===== src/rtl/parity_pkg.sv =====
// ----------------------------------------------------------------------------
// parity_pkg : state encodings and parity-mode constants shared by the
//              parity generator and the parity checker. Rev 1.0
// ----------------------------------------------------------------------------
`default_nettype none

package parity_pkg;

  typedef enum logic [1:0] {
    IDLE   = 2'd0,
    DATA   = 2'd1,
    PARITY = 2'd2,
    DONE   = 2'd3
  } state_t;

  localparam logic PARITY_EVEN = 1'b0;
  localparam logic PARITY_ODD  = 1'b1;

endpackage

`default_nettype wire


===== src/rtl/parity_calc.sv =====
// ----------------------------------------------------------------------------
// parity_calc : combinational XOR reduction, shared by both link ends so the
//               parity rule is computed identically. Rev 1.0
// ----------------------------------------------------------------------------
`default_nettype none

module parity_calc #(
  parameter int DATA_WIDTH = 8
) (
  input  logic [DATA_WIDTH-1:0] data,
  output logic                  parity
);

  assign parity = ^data;

endmodule

`default_nettype wire


===== src/rtl/parity_checker_rx.sv =====
// ----------------------------------------------------------------------------
// parity_checker_rx : receives LSB-first serial frames plus a parity bit,
//                     flags parity errors and keeps a saturating count. Rev 1.0
// ----------------------------------------------------------------------------
`default_nettype none

module parity_checker_rx #(
  parameter int DATA_WIDTH    = 8,
  parameter int ERR_CNT_WIDTH = 8,
  parameter bit PARITY_ODD    = 1'b0
) (
  input  logic                     clk,
  input  logic                     rst_n,
  input  logic                     start,
  input  logic                     bit_valid,
  input  logic                     serial_in,
  output logic                     busy,
  output logic [DATA_WIDTH-1:0]    data_out,
  output logic                     data_valid,
  output logic                     parity_error,
  output logic [ERR_CNT_WIDTH-1:0] err_count
);

  import parity_pkg::*;

  localparam int                CNT_W    = (DATA_WIDTH > 1) ? $clog2(DATA_WIDTH) : 1;
  localparam logic [CNT_W-1:0]  LAST_BIT = CNT_W'(DATA_WIDTH - 1);

  state_t                  state;
  state_t                  state_next;
  logic [CNT_W-1:0]        bit_cnt;
  logic [DATA_WIDTH-1:0]   shift_reg;
  logic                    shift_parity;
  logic                    frame_err;
  logic                    take_data_bit;
  logic                    take_parity_bit;

  parity_calc #(
    .DATA_WIDTH (DATA_WIDTH)
  ) u_parity_calc (
    .data   (shift_reg),
    .parity (shift_parity)
  );

  assign take_data_bit   = (state == DATA)   && bit_valid;
  assign take_parity_bit = (state == PARITY) && bit_valid;
  assign frame_err       = shift_parity ^ serial_in ^ PARITY_ODD;

  always_ff @(posedge clk or negedge rst_n) begin
    if (!rst_n) begin
      state <= IDLE;
    end else begin
      state <= state_next;
    end
  end

  always_comb begin
    state_next = state;
    busy       = (state != IDLE);
    data_valid = (state == DONE);
    case (state)
      IDLE:    if (start) state_next = DATA;
      DATA:    if (bit_valid && (bit_cnt == LAST_BIT)) state_next = PARITY;
      PARITY:  if (bit_valid) state_next = DONE;
      DONE:    state_next = IDLE;
      default: state_next = IDLE;
    endcase
  end

  always_ff @(posedge clk or negedge rst_n) begin
    if (!rst_n) begin
      bit_cnt      <= '0;
      shift_reg    <= '0;
      data_out     <= '0;
      parity_error <= 1'b0;
      err_count    <= '0;
    end else begin
      if ((state == IDLE) && start) begin
        bit_cnt   <= '0;
        shift_reg <= '0;
      end
      if (take_data_bit) begin
        shift_reg[bit_cnt] <= serial_in;
        bit_cnt            <= bit_cnt + CNT_W'(1);
      end
      if (take_parity_bit) begin
        data_out     <= shift_reg;
        parity_error <= frame_err;
        // Counter saturates; the per-frame flag is still reported.
        if (frame_err && (err_count != '1)) begin
          err_count <= err_count + ERR_CNT_WIDTH'(1);
        end
      end
    end
  end

endmodule

`default_nettype wire


===== config.mk =====
export PLATFORM = asap7
export DESIGN_NAME = parity_checker_rx
export DESIGN_NICKNAME = d
export VERILOG_FILES = /design/src/rtl/parity_pkg.sv /design/src/rtl/parity_calc.sv /design/src/rtl/parity_checker_rx.sv
export SDC_FILE = /design/constraint.sdc
export NUM_CORES = 1
export LEC_CHECK = 0
export BUFFER_PORTS_ARGS = -buffer_cell BUFx3_ASAP7_75t_R
export CORE_MARGIN = 1
export CORE_UTILIZATION = 45
export CORNER = BC
export DETAILED_ROUTE_END_ITERATION = 12
export GPL_TIMING_DRIVEN = 0
export PLACE_DENSITY = 0.72
export SYNTH_ARGS = -nofsm -noshare
export SYNTH_HDL_FRONTEND = slang
export SYNTH_SLANG_ARGS = --single-unit

===== constraint.sdc =====
# times in ps, capacitances in fF
create_clock -name clk -period 255 [get_ports clk]
set_input_delay 12.75 -clock clk [delete_from_list [all_inputs] [get_ports clk]]
set_output_delay 12.75 -clock clk [all_outputs]
set_load 2 [all_outputs]

==> summary.md, run 1 <==
| Metric | Value |
|---|---|
| Crit end category | `flip-flop` |
| CTS tree | `built` |
| Die height | `9.177 um` |
| Top Ports | `24` |
| Starting DRC count in detailed routing | `2` |
| Layout area overhead | `25.22%` |
| H-tree depth | `2` |
| Core Rows | `26` |
| Worst-Skew Late Latency | `36 ps` |
| Setup tns final | `0 ps` |
| CTS buffer count | `5` |
| Clock buffer depth | `2` |
| Overflow after GRT | `0` |
| Critical path arrival | `245 ps` |
| Max cap viols | `0` |
| Max VDD drop | `9.001 mV` |
| Final hold viol count | `0` |
| Die width | `9.177 um` |
| Pre-antenna DRT Iters | `2` |
| First-pass GRT wire length | `613 um` |
| Hold WC Path Type | `in -> reg` |
| Detailed placement HPWL | `264.3 um` |
| Fmax | `4553 MHz` |
| Most common cell in the netlist | `DFFASRHQNx1` |
| Post-Syn Instances | `157` |
| Most common cell on crit path | `OR3x1` |
| Crit-path cells | `OR4x1 > OR3x1 > OR3x1 > NAND2x1 > OR5x1 > XNOR2x1` |
| Final Skew | `3.086 ps` |
| Slew Limit Fails | `0` |
| Worst Path Max Fanout | `6` |
| Status | `complete, no violations` |
| Synth Flop Type | `DFFASRHQNx1` |
| Clock tree sinks | `30` |
| Number of buffers added on ports | `22` |
| Slowest cell on the critical path | `DFFASRHQNx1` |
| Tot GR Track Use | `5.551%` |
| Synth area leaders | `DFFASRHQNx1 49%, XNOR2x1 6.8%, OA21x2 5.7%, NAND2x1 5.3%, OR3x1 4.9%` |
| Clock transition at path regs | `22 ps` |
| Crit start category | `flip-flop` |
| #FFs+latches synth | `30` |
| Synthesized cell area | `23.18 um^2` |
| Largest net degree at the start of global routing | `31` |
| Antenna cell count | `0` |
| Sequential fraction of the synthesis area | `49.06%` |
| Critical path class | `reg -> reg` |
| RSZ-0062 raised after global routing | `false` |
| Slew @ Worst Pin | `96.87 ps` |
| Slew HR | `69.73%` |
| Final setup fails | `0` |
| Final worst path period share | `86.14%` |
| Worst path max stage delay | `59 ps` |
| Synth cell types | `25` |
| CP required | `280 ps` |
| Core area | `50.04 um^2` |
| M4 WL | `19 um` |
| FFs w/ async S/R, synth | `100.0%` |
| Crit path time final | `219.7 ps` |
| Vias in the first global route | `1415` |
| Routed Antenna Nets | `0` |
| Nets | `224` |
| Avg Synthesized Cell Area | `0.1477 um^2` |
| Yosys top cell area share | `49.06%` |
| Share of layout cells above drive strength 1 | `30.91%` |
| Total number of vias | `1518` |
| Starting Density | `46.33%` |
| Synth top cells by count | `30 x DFFASRHQNx1, 25 x INVx1, 14 x NAND2x1, 13 x OA21x2, 13 x OR3x1` |
| M2 wire length | `143 um` |
| Cell taking the most area after synthesis | `DFFASRHQNx1` |
| DR WL/cell | `1.301 um` |
| Total Wirelength | `354 um` |
| Syn. warnings | `1` |
| Leak | `15.45 nW` |
| Die area | `84.22 um^2` |
| Placer Congestion | `0.5210` |
| Final hold slack | `4.711 ps` |
| PwrDens | `25910 mW/mm^2` |
| Vias/cell | `5.581` |
| Drt drc | `0` |
| Root Buffer | `BUFx2` |
| M3 routed WL | `174 um` |
-- stage by stage --
| stage | instance area (um^2) | utilization, % | cells | setup WS (ps) | total power, mW |
|---|---|---|---|---|---|
| floorplan | 24.45 | - | 186 | 48.92 | 0.5745 |
| global placement | 27.89 | 55.74 | 260 | 38.09 | 0.6190 |
| detailed placement | 27.89 | 55.74 | 260 | 37.60 | 0.6224 |
| CTS | 29.03 | 58.01 | 272 | 35.68 | 0.7571 |
| global route | 29.03 | 58.01 | 272 | 28.89 | 0.7800 |
| finish | 29.03 | 58.01 | 272 | 35.35 | 0.7523 |
-- path summary, 6_finish.rpt --
check	slack (ps)	start	to	cells after the start
setup / recovery	35	err_count[0]	err_count[3]	6
max in group asynchronous	221	rst_n	parity_error	3
min in group asynchronous	12	rst_n	data_out[1]	3
hold reg to reg	44	err_count[7]	err_count[7]	1
setup reg to reg	35	err_count[0]	err_count[3]	6
hold / removal	5	serial_in	shift_reg[7]	3
-- power by group --
group	total (mW)	switching [mW]	internal, mW
logic	0.384	0.216	0.168
registers	0.234	0.0398	0.194
clock network	0.135	0.0595	0.0751
total	0.752	0.315	0.437
-- cells in the final DEF, fill, tap and decap left out --
| cell type | count |
|---|---|
| AND3x1 | 4 |
| AO32x1 | 1 |
| OA211x2 | 1 |
| NOR3x1 | 1 |
| BUFx12 | 1 |
| DFFASRHQNx1 | 30 |
| OR2x2 | 2 |
| AO21x1 | 6 |
| XNOR2x2 | 3 |
| XOR2x2 | 1 |
| TIEHIx1 | 30 |
| BUFx6f | 1 |
| OAI22x1 | 2 |
| OR4x1 | 3 |
| BUFx3 | 22 |
| OR4x2 | 2 |
| BUFx2 | 18 |
| NOR2x1 | 4 |
| INVx1 | 25 |
| OA21x2 | 13 |
| AND2x2 | 3 |
| AND4x1 | 1 |
| OR3x1 | 13 |
| OR5x1 | 2 |
| BUFx8 | 1 |
| XNOR2x1 | 9 |
| OAI21x1 | 7 |
| NAND2x1 | 14 |
-- layout make-up --
type	count	area (um^2)
clock buffers	8	0.8456
inverters	25	1.094
fillers	281	21.01
repair buffers	26	2.216
plain buffers	9	0.7290
tie cells	30	1.312
well taps	52	1.516
flip-flops and latches	30	11.37
multi-input cells	92	9.944
-- layer usage --
metal	share of wire [%]	up-vias	track usage [%]
M7	0	-	0
M4	5.4	20	2.155
M5	4.5	2	2.302
M3	49	63	10.74
M2	40	849	11.97
M6	0	0	0
M1	-	584	-
-- repair_timing --
item | CTS | global route
hold buffers | 4 | 0
hold endpoints to repair | 37 | 0
resized for setup | 0 | 0
setup buffers | 0 | 0
-- critical path: cells and delay by family, from the launching register on --
family | cells | cell delay [ps]
xor gates and xnor gates | 1 | 16
DFF | 1 | 59
and+or+nand+nor | 5 | 132
-- cells by family (layout without fill, tap and decap cells) --
logic type      Yosys count  after routing  synth area share (%)
simple gates             49             49                 19.56
buf+inv                  34             68                 7.862
compound gates           30             30                 13.77
flops                    30             30                 49.06
xor+xnor                 13             13                 9.560
other cells               1             30                0.1887
Note: power is estimated with default switching activity, not from simulation.
==> run 2: changes to the inputs <==
CORE_UTILIZATION = 52   (was 45)
PLACE_DENSITY = 0.83   (was 0.72)
clock period = 200 ps   (was 255 ps; I/O delays follow)
==> run 2 against run 1 <==
Effect of this change: hold slack worse by 1.1 ps; critical path type unchanged; critical path depth unchanged; largest power group unchanged; global-route usage up 0.66 points; sequential power up 23%; worst setup slack worse by 34 ps.
==> summary.md, run 2 (synthesis gave the netlist of run 1 again) <==
| Metric | Value |
|---|---|
| Layout area overhead | `29.69%` |
| Starting DRC count in detailed routing | `11` |
| Vias/cell | `5.593` |
| Routed Antenna Nets | `0` |
| Critical path class | `reg -> reg` |
| Critical path arrival | `222 ps` |
| Total net switching power | `427.4 uW` |
| WHS Endpoint | `state[0]` |
| Design area | `30.06 um^2` |
| Nets | `236` |
| Leak | `16.72 nW` |
| CTS buffer count | `5` |
| Most common cell on crit path | `XNOR2x1` |
| Placed insts | `256` |
| R2r setup slk | `2 ps` |
| CTS tree | `built` |
| Number of buffers added on ports | `22` |
| Top Ports | `24` |
| Crit path time final | `198.3 ps` |
| CP required | `223 ps` |
| Placer Congestion | `0.5061` |
| Final hold viol count | `0` |
| Largest net degree at the start of global routing | `31` |
| RSZ-0062 raised after global routing | `true` |
| Worst Path Max Fanout | `8` |
| Drt drc | `0` |
| Gate power share | `57.1%` |
| Placed cell areas | `27.77 um^2` |
| Hold WC Path Type | `in -> reg` |
| Final core utilization | `69.85%` |
| Crit start category | `flip-flop` |
| Detailed placement HPWL | `253.5 um` |
| Slew @ Worst Pin | `94.20 ps` |
| M3 routed WL | `173 um` |
| Slowest cell on the critical path | `DFFASRHQNx1` |
| Slew Limit Fails | `0` |
| PwrDens | `35960 mW/mm^2` |
| Sequential share of power | `26.7%` |
| Total Wirelength | `353 um` |
| Core area | `43.04 um^2` |
| Worst-Skew Late Latency | `37 ps` |
| Pre-antenna DRT Iters | `2` |
| H-tree depth | `2` |
| Die height | `8.676 um` |
| Vias in the first global route | `1417` |
| M4 WL | `37 um` |
| Setup WS post-layout | `1.690 ps` |
| Antenna cell count | `0` |
| M2 wire length | `129 um` |
| DR WL/cell | `1.261 um` |
| Hold_sp | `start` |
| R2r endpoint | `err_count[1]` |
| Non-filler cells, final | `280` |
| Max VDD drop | `8.953 mV` |
| Crit-path cells | `XNOR2x1 > XNOR2x1 > XNOR2x1 > XNOR2x1 > OR3x1 > XNOR2x2` |
| Status | `complete, no violations` |
| Clock tree sinks | `30` |
| First-pass GRT wire length | `599 um` |
| Crit end category | `flip-flop` |
| R2R Path Start | `shift_reg[0]` |
| Final Skew | `3.176 ps` |
| Slew HR | `70.56%` |
| Worst r2r path cells | `6` |
| Clock transition at path regs | `21 ps` |
| Final worst path period share | `99.15%` |
| Commonest cells after routing, fill and taps aside | `32 x BUFx3, 30 x DFFASRHQNx1, 30 x TIEHIx1` |
| Die width | `8.676 um` |
| Final setup fails | `0` |
| Clock buffer depth | `2` |
| Switch share | `39.54%` |
| Place WS | `-13.93 ps` |
| Overflow after GRT | `0` |
| Worst path max stage delay | `50 ps` |
| Hold path cells | `3` |
| Root Buffer | `BUFx2` |
| Starting Density | `53.86%` |
| Pint | `653.6 uW` |
| Total number of vias | `1566` |
| Die area | `75.27 um^2` |
| Fmax | `5043 MHz` |
| Clk network pwr share | `16.3%` |
| Max cap viols | `0` |
| Final hold slack | `3.634 ps` |
| Tot GR Track Use | `6.207%` |
| Most common cell after layout, fill and taps aside | `BUFx3` |
| Share of layout cells above drive strength 1 | `35.78%` |
| Core Rows | `24` |
==> run 2: power by group through the flow <==
stage | combinational (mW) | clock (mW) | sequential (mW)
5_1_grt | 0.640 | 0.184 | 0.291
6_report | 0.617 | 0.176 | 0.288
4_1_cts | 0.616 | 0.177 | 0.288
3_5_place_dp | 0.481 | 0 | 0.305
3_3_place_gp | 0.475 | 0 | 0.303
2_1_floorplan | 0.434 | 0 | 0.299
==> run 2: final cells by class <==
type	count	area [um^2]
Clock buffer	8	0.8894
Inverter	25	1.094
Buffer	9	0.7290
Tap cell	48	1.400
Multi-Input combinational cell	92	10.03
Tie cell	30	1.312
Fill cell	210	12.98
Timing Repair Buffer	38	3.237
Sequential cell	30	11.37
==> run 2: worst max path at each step <==
stage	startpoint	endpoint
3_3_place_gp	err_count[0]	err_count[3]
4_1_cts	shift_reg[0]	err_count[3]
6_report	shift_reg[0]	err_count[1]
5_1_grt	shift_reg[0]	err_count[1]
3_5_place_dp	err_count[0]	err_count[3]
2_1_floorplan	shift_reg[1]	err_count[3]
==> run 2: worst max-delay path: cells and delay by family, from the launching register on <==
kind	cells	cell delay [ps]
xor+xnor	5	107
flops	1	50
simple gates	1	27
==> run 2: metal layers <==
layer  GRT usage, %  up-vias  part of all wire [%]
M6                0        0                     0
M7                0        -                     0
M2            13.56      847                    37
M1                -      613                     -
M4            2.701       21                    10
M5            2.658        0                   3.7
M3            11.72       85                    49
==> run 2: what timing repair did <==
action,in CTS,in global routing
hold endpoints to repair,37,4
setup buffers,9,1
pin swaps,2,10
endpoints found under the setup margin,7,9
hold buffers,5,1
resized for setup,1,2
==> run 2: through the flow <==
step	power, mW	TNS, ps
global route	1.115	-11.44
floorplan	0.7327	-9.278
global placement	0.7785	-62.97
detailed placement	0.7853	-74.03
finish	1.081	0
CTS	1.081	-0.4197
==> run 3: changes to the inputs <==
CORE_UTILIZATION = 54   (was 52)
clock period = 220 ps   (was 200 ps; I/O delays follow)
==> run 3 against run 2 <==
Effect of this change: critical path depth unchanged; highest routed layer unchanged; clock power down 5%; via count up 0.32%; critical path type unchanged.
==> summary.md, run 3 (synthesis gave the netlist of run 1 again) <==
| Metric | Value |
|---|---|
| Status | `complete, no violations` |
| Slew HR | `66.37%` |
| H-tree depth | `2` |
| Multi-input logic area | `9.944 um^2` |
| Worst-Skew Late Latency | `37 ps` |
| Die area | `73.14 um^2` |
| Detailed placement HPWL | `287.5 um` |
| Commonest cells after routing, fill and taps aside | `30 x DFFASRHQNx1, 30 x TIEHIx1, 29 x BUFx3` |
| Die height | `8.552 um` |
| Total number of vias | `1571` |
| Crit start category | `flip-flop` |
| Number of buffers added on ports | `22` |
| Nets | `231` |
| Final worst path period share | `97.18%` |
| GRT M3 Usage | `14.23%` |
| Worst Path Max Fanout | `10` |
| Core Rows | `23` |
| PwrDens | `31190 mW/mm^2` |
| CTS buffer count | `5` |
| DR WL/cell | `1.399 um` |
| Final core utilization | `73.37%` |
| M4 WL | `30 um` |
| Clock transition at path regs | `22 ps` |
| Fmax | `4677 MHz` |
| Max VDD drop | `12.99 mV` |
| Leak | `16.05 nW` |
| Clock tree sinks | `30` |
| M3 routed WL | `204 um` |
| Pre-antenna DRT Iters | `3` |
| Fill count | `208` |
| Routing usage on M4 | `2.411%` |
| Critical path arrival | `237 ps` |
| Clock buffer depth | `2` |
| Crit path time final | `213.8 ps` |
| GRT M2 Usage | `14.30%` |
| CP required | `244 ps` |
| Overflow after GRT | `0` |
| Vias in the first global route | `1454` |
| Vias/cell | `5.755` |
| Final hold viol count | `0` |
| M2 wire length | `137 um` |
| Total net switching power | `382.0 uW` |
| Design area | `29.52 um^2` |
| Pint | `538.9 uW` |
| Tot GR Track Use | `6.698%` |
| Largest net degree at the start of global routing | `31` |
| Starting DRC count in detailed routing | `7` |
| Final Skew | `2.519 ps` |
| Critical path class | `reg -> reg` |
| Clk network pwr share | `18.2%` |
| Switch share | `41.48%` |
| Final hold slack | `1.483 ps` |
| Antenna cell count | `0` |
| Top Ports | `24` |
| Die width | `8.552 um` |
| First-pass GRT wire length | `656 um` |
| Starting Density | `57.61%` |
| CTS tree | `built` |
| Share of layout cells above drive strength 1 | `33.04%` |
| Final setup fails | `0` |
| Hold WC Path Type | `in -> reg` |
| Drt drc | `0` |
| Routed Antenna Nets | `0` |
| Placer Congestion | `0.4940` |
| Layer with the highest usage | `M2` |
| Register Area | `11.37 um^2` |
| Placed cell areas | `27.72 um^2` |
| Max cap viols | `0` |
| Sequential share of power | `29.0%` |
| Gate power share | `52.8%` |
| Slew @ Worst Pin | `107.6 ps` |
| Slew Limit Fails | `0` |
| Total Wirelength | `382 um` |
| Core area | `40.24 um^2` |
| Crit end category | `flip-flop` |
| Layout area overhead | `27.36%` |
| Root Buffer | `BUFx2` |
## run 3: changes by cell type in the layout (fill, tap and decap cells not counted), sizes merged
cell / delta
BUF: -6
INV: +1
## run 3: worst paths after layout
path / to / slack, ps / from / cells after the start
max: err_count[3] / 6 / shift_reg[4] / 6
max in group asynchronous: shift_reg[0] / 186 / rst_n / 3
min in group asynchronous: err_count[3] / 5 / rst_n / 3
max reg2reg: err_count[3] / 6 / shift_reg[4] / 6
min: shift_reg[3] / 1 / serial_in / 3
min reg2reg: err_count[7] / 43 / err_count[7] / 1
## run 3: cell type report
type	count	share of cell area (%)
clock inverters	1	0.2469
repair buffers	33	9.580
plain buffers	9	2.469
tie cells	30	4.444
flip-flops and latches	30	38.52
inverters	25	3.704
clock buffers	7	2.815
well taps	46	4.543
multi-input cells	92	33.68
## run 3: what timing repair did
action | in CTS | in global routing
resized for setup | 0 | 0
hold buffers | 4 | 0
setup endpoints to repair | 2 | 5
setup buffers | 1 | 6
endpoints found under the hold margin | 37 | 0
gates cloned | 0 | 0
## run 3: power by group through the flow
stage / registers [mW] / clock network, mW / logic (mW)
floorplan: 0.272 / 0 / 0.394
detailed placement: 0.278 / 0 / 0.448
finish: 0.267 / 0.168 / 0.486
CTS: 0.271 / 0.169 / 0.452
global placement: 0.276 / 0 / 0.437
global route: 0.270 / 0.176 / 0.499
## run 3: critical path: stages (launching register included)
cell	delay, ps
DFFASRHQNx1	54
XNOR2x1	23
XNOR2x1	19
XNOR2x1	19
XNOR2x1	33
OR5x1	41
XNOR2x1	10
## run 3: metal layers
layer  part of all wire, %  vias to the layer above
M1                       -                      601
M2                      36                      869
M3                      53                       86
M4                     7.9                       15
M5                     2.6                        0
M6                       0                        0
M7                       0                        -
## run 3: through the flow
step	setup WS (ps)	instances	total power [mW]	setup TNS, ps
global placement	4.869	254	0.7126	0
global route	-0.2429	273	0.9448	-0.2429
floorplan	13.92	186	0.6659	0
finish	6.209	273	0.9210	0
CTS	1.183	267	0.8932	0
detailed placement	2.381	254	0.7255	0
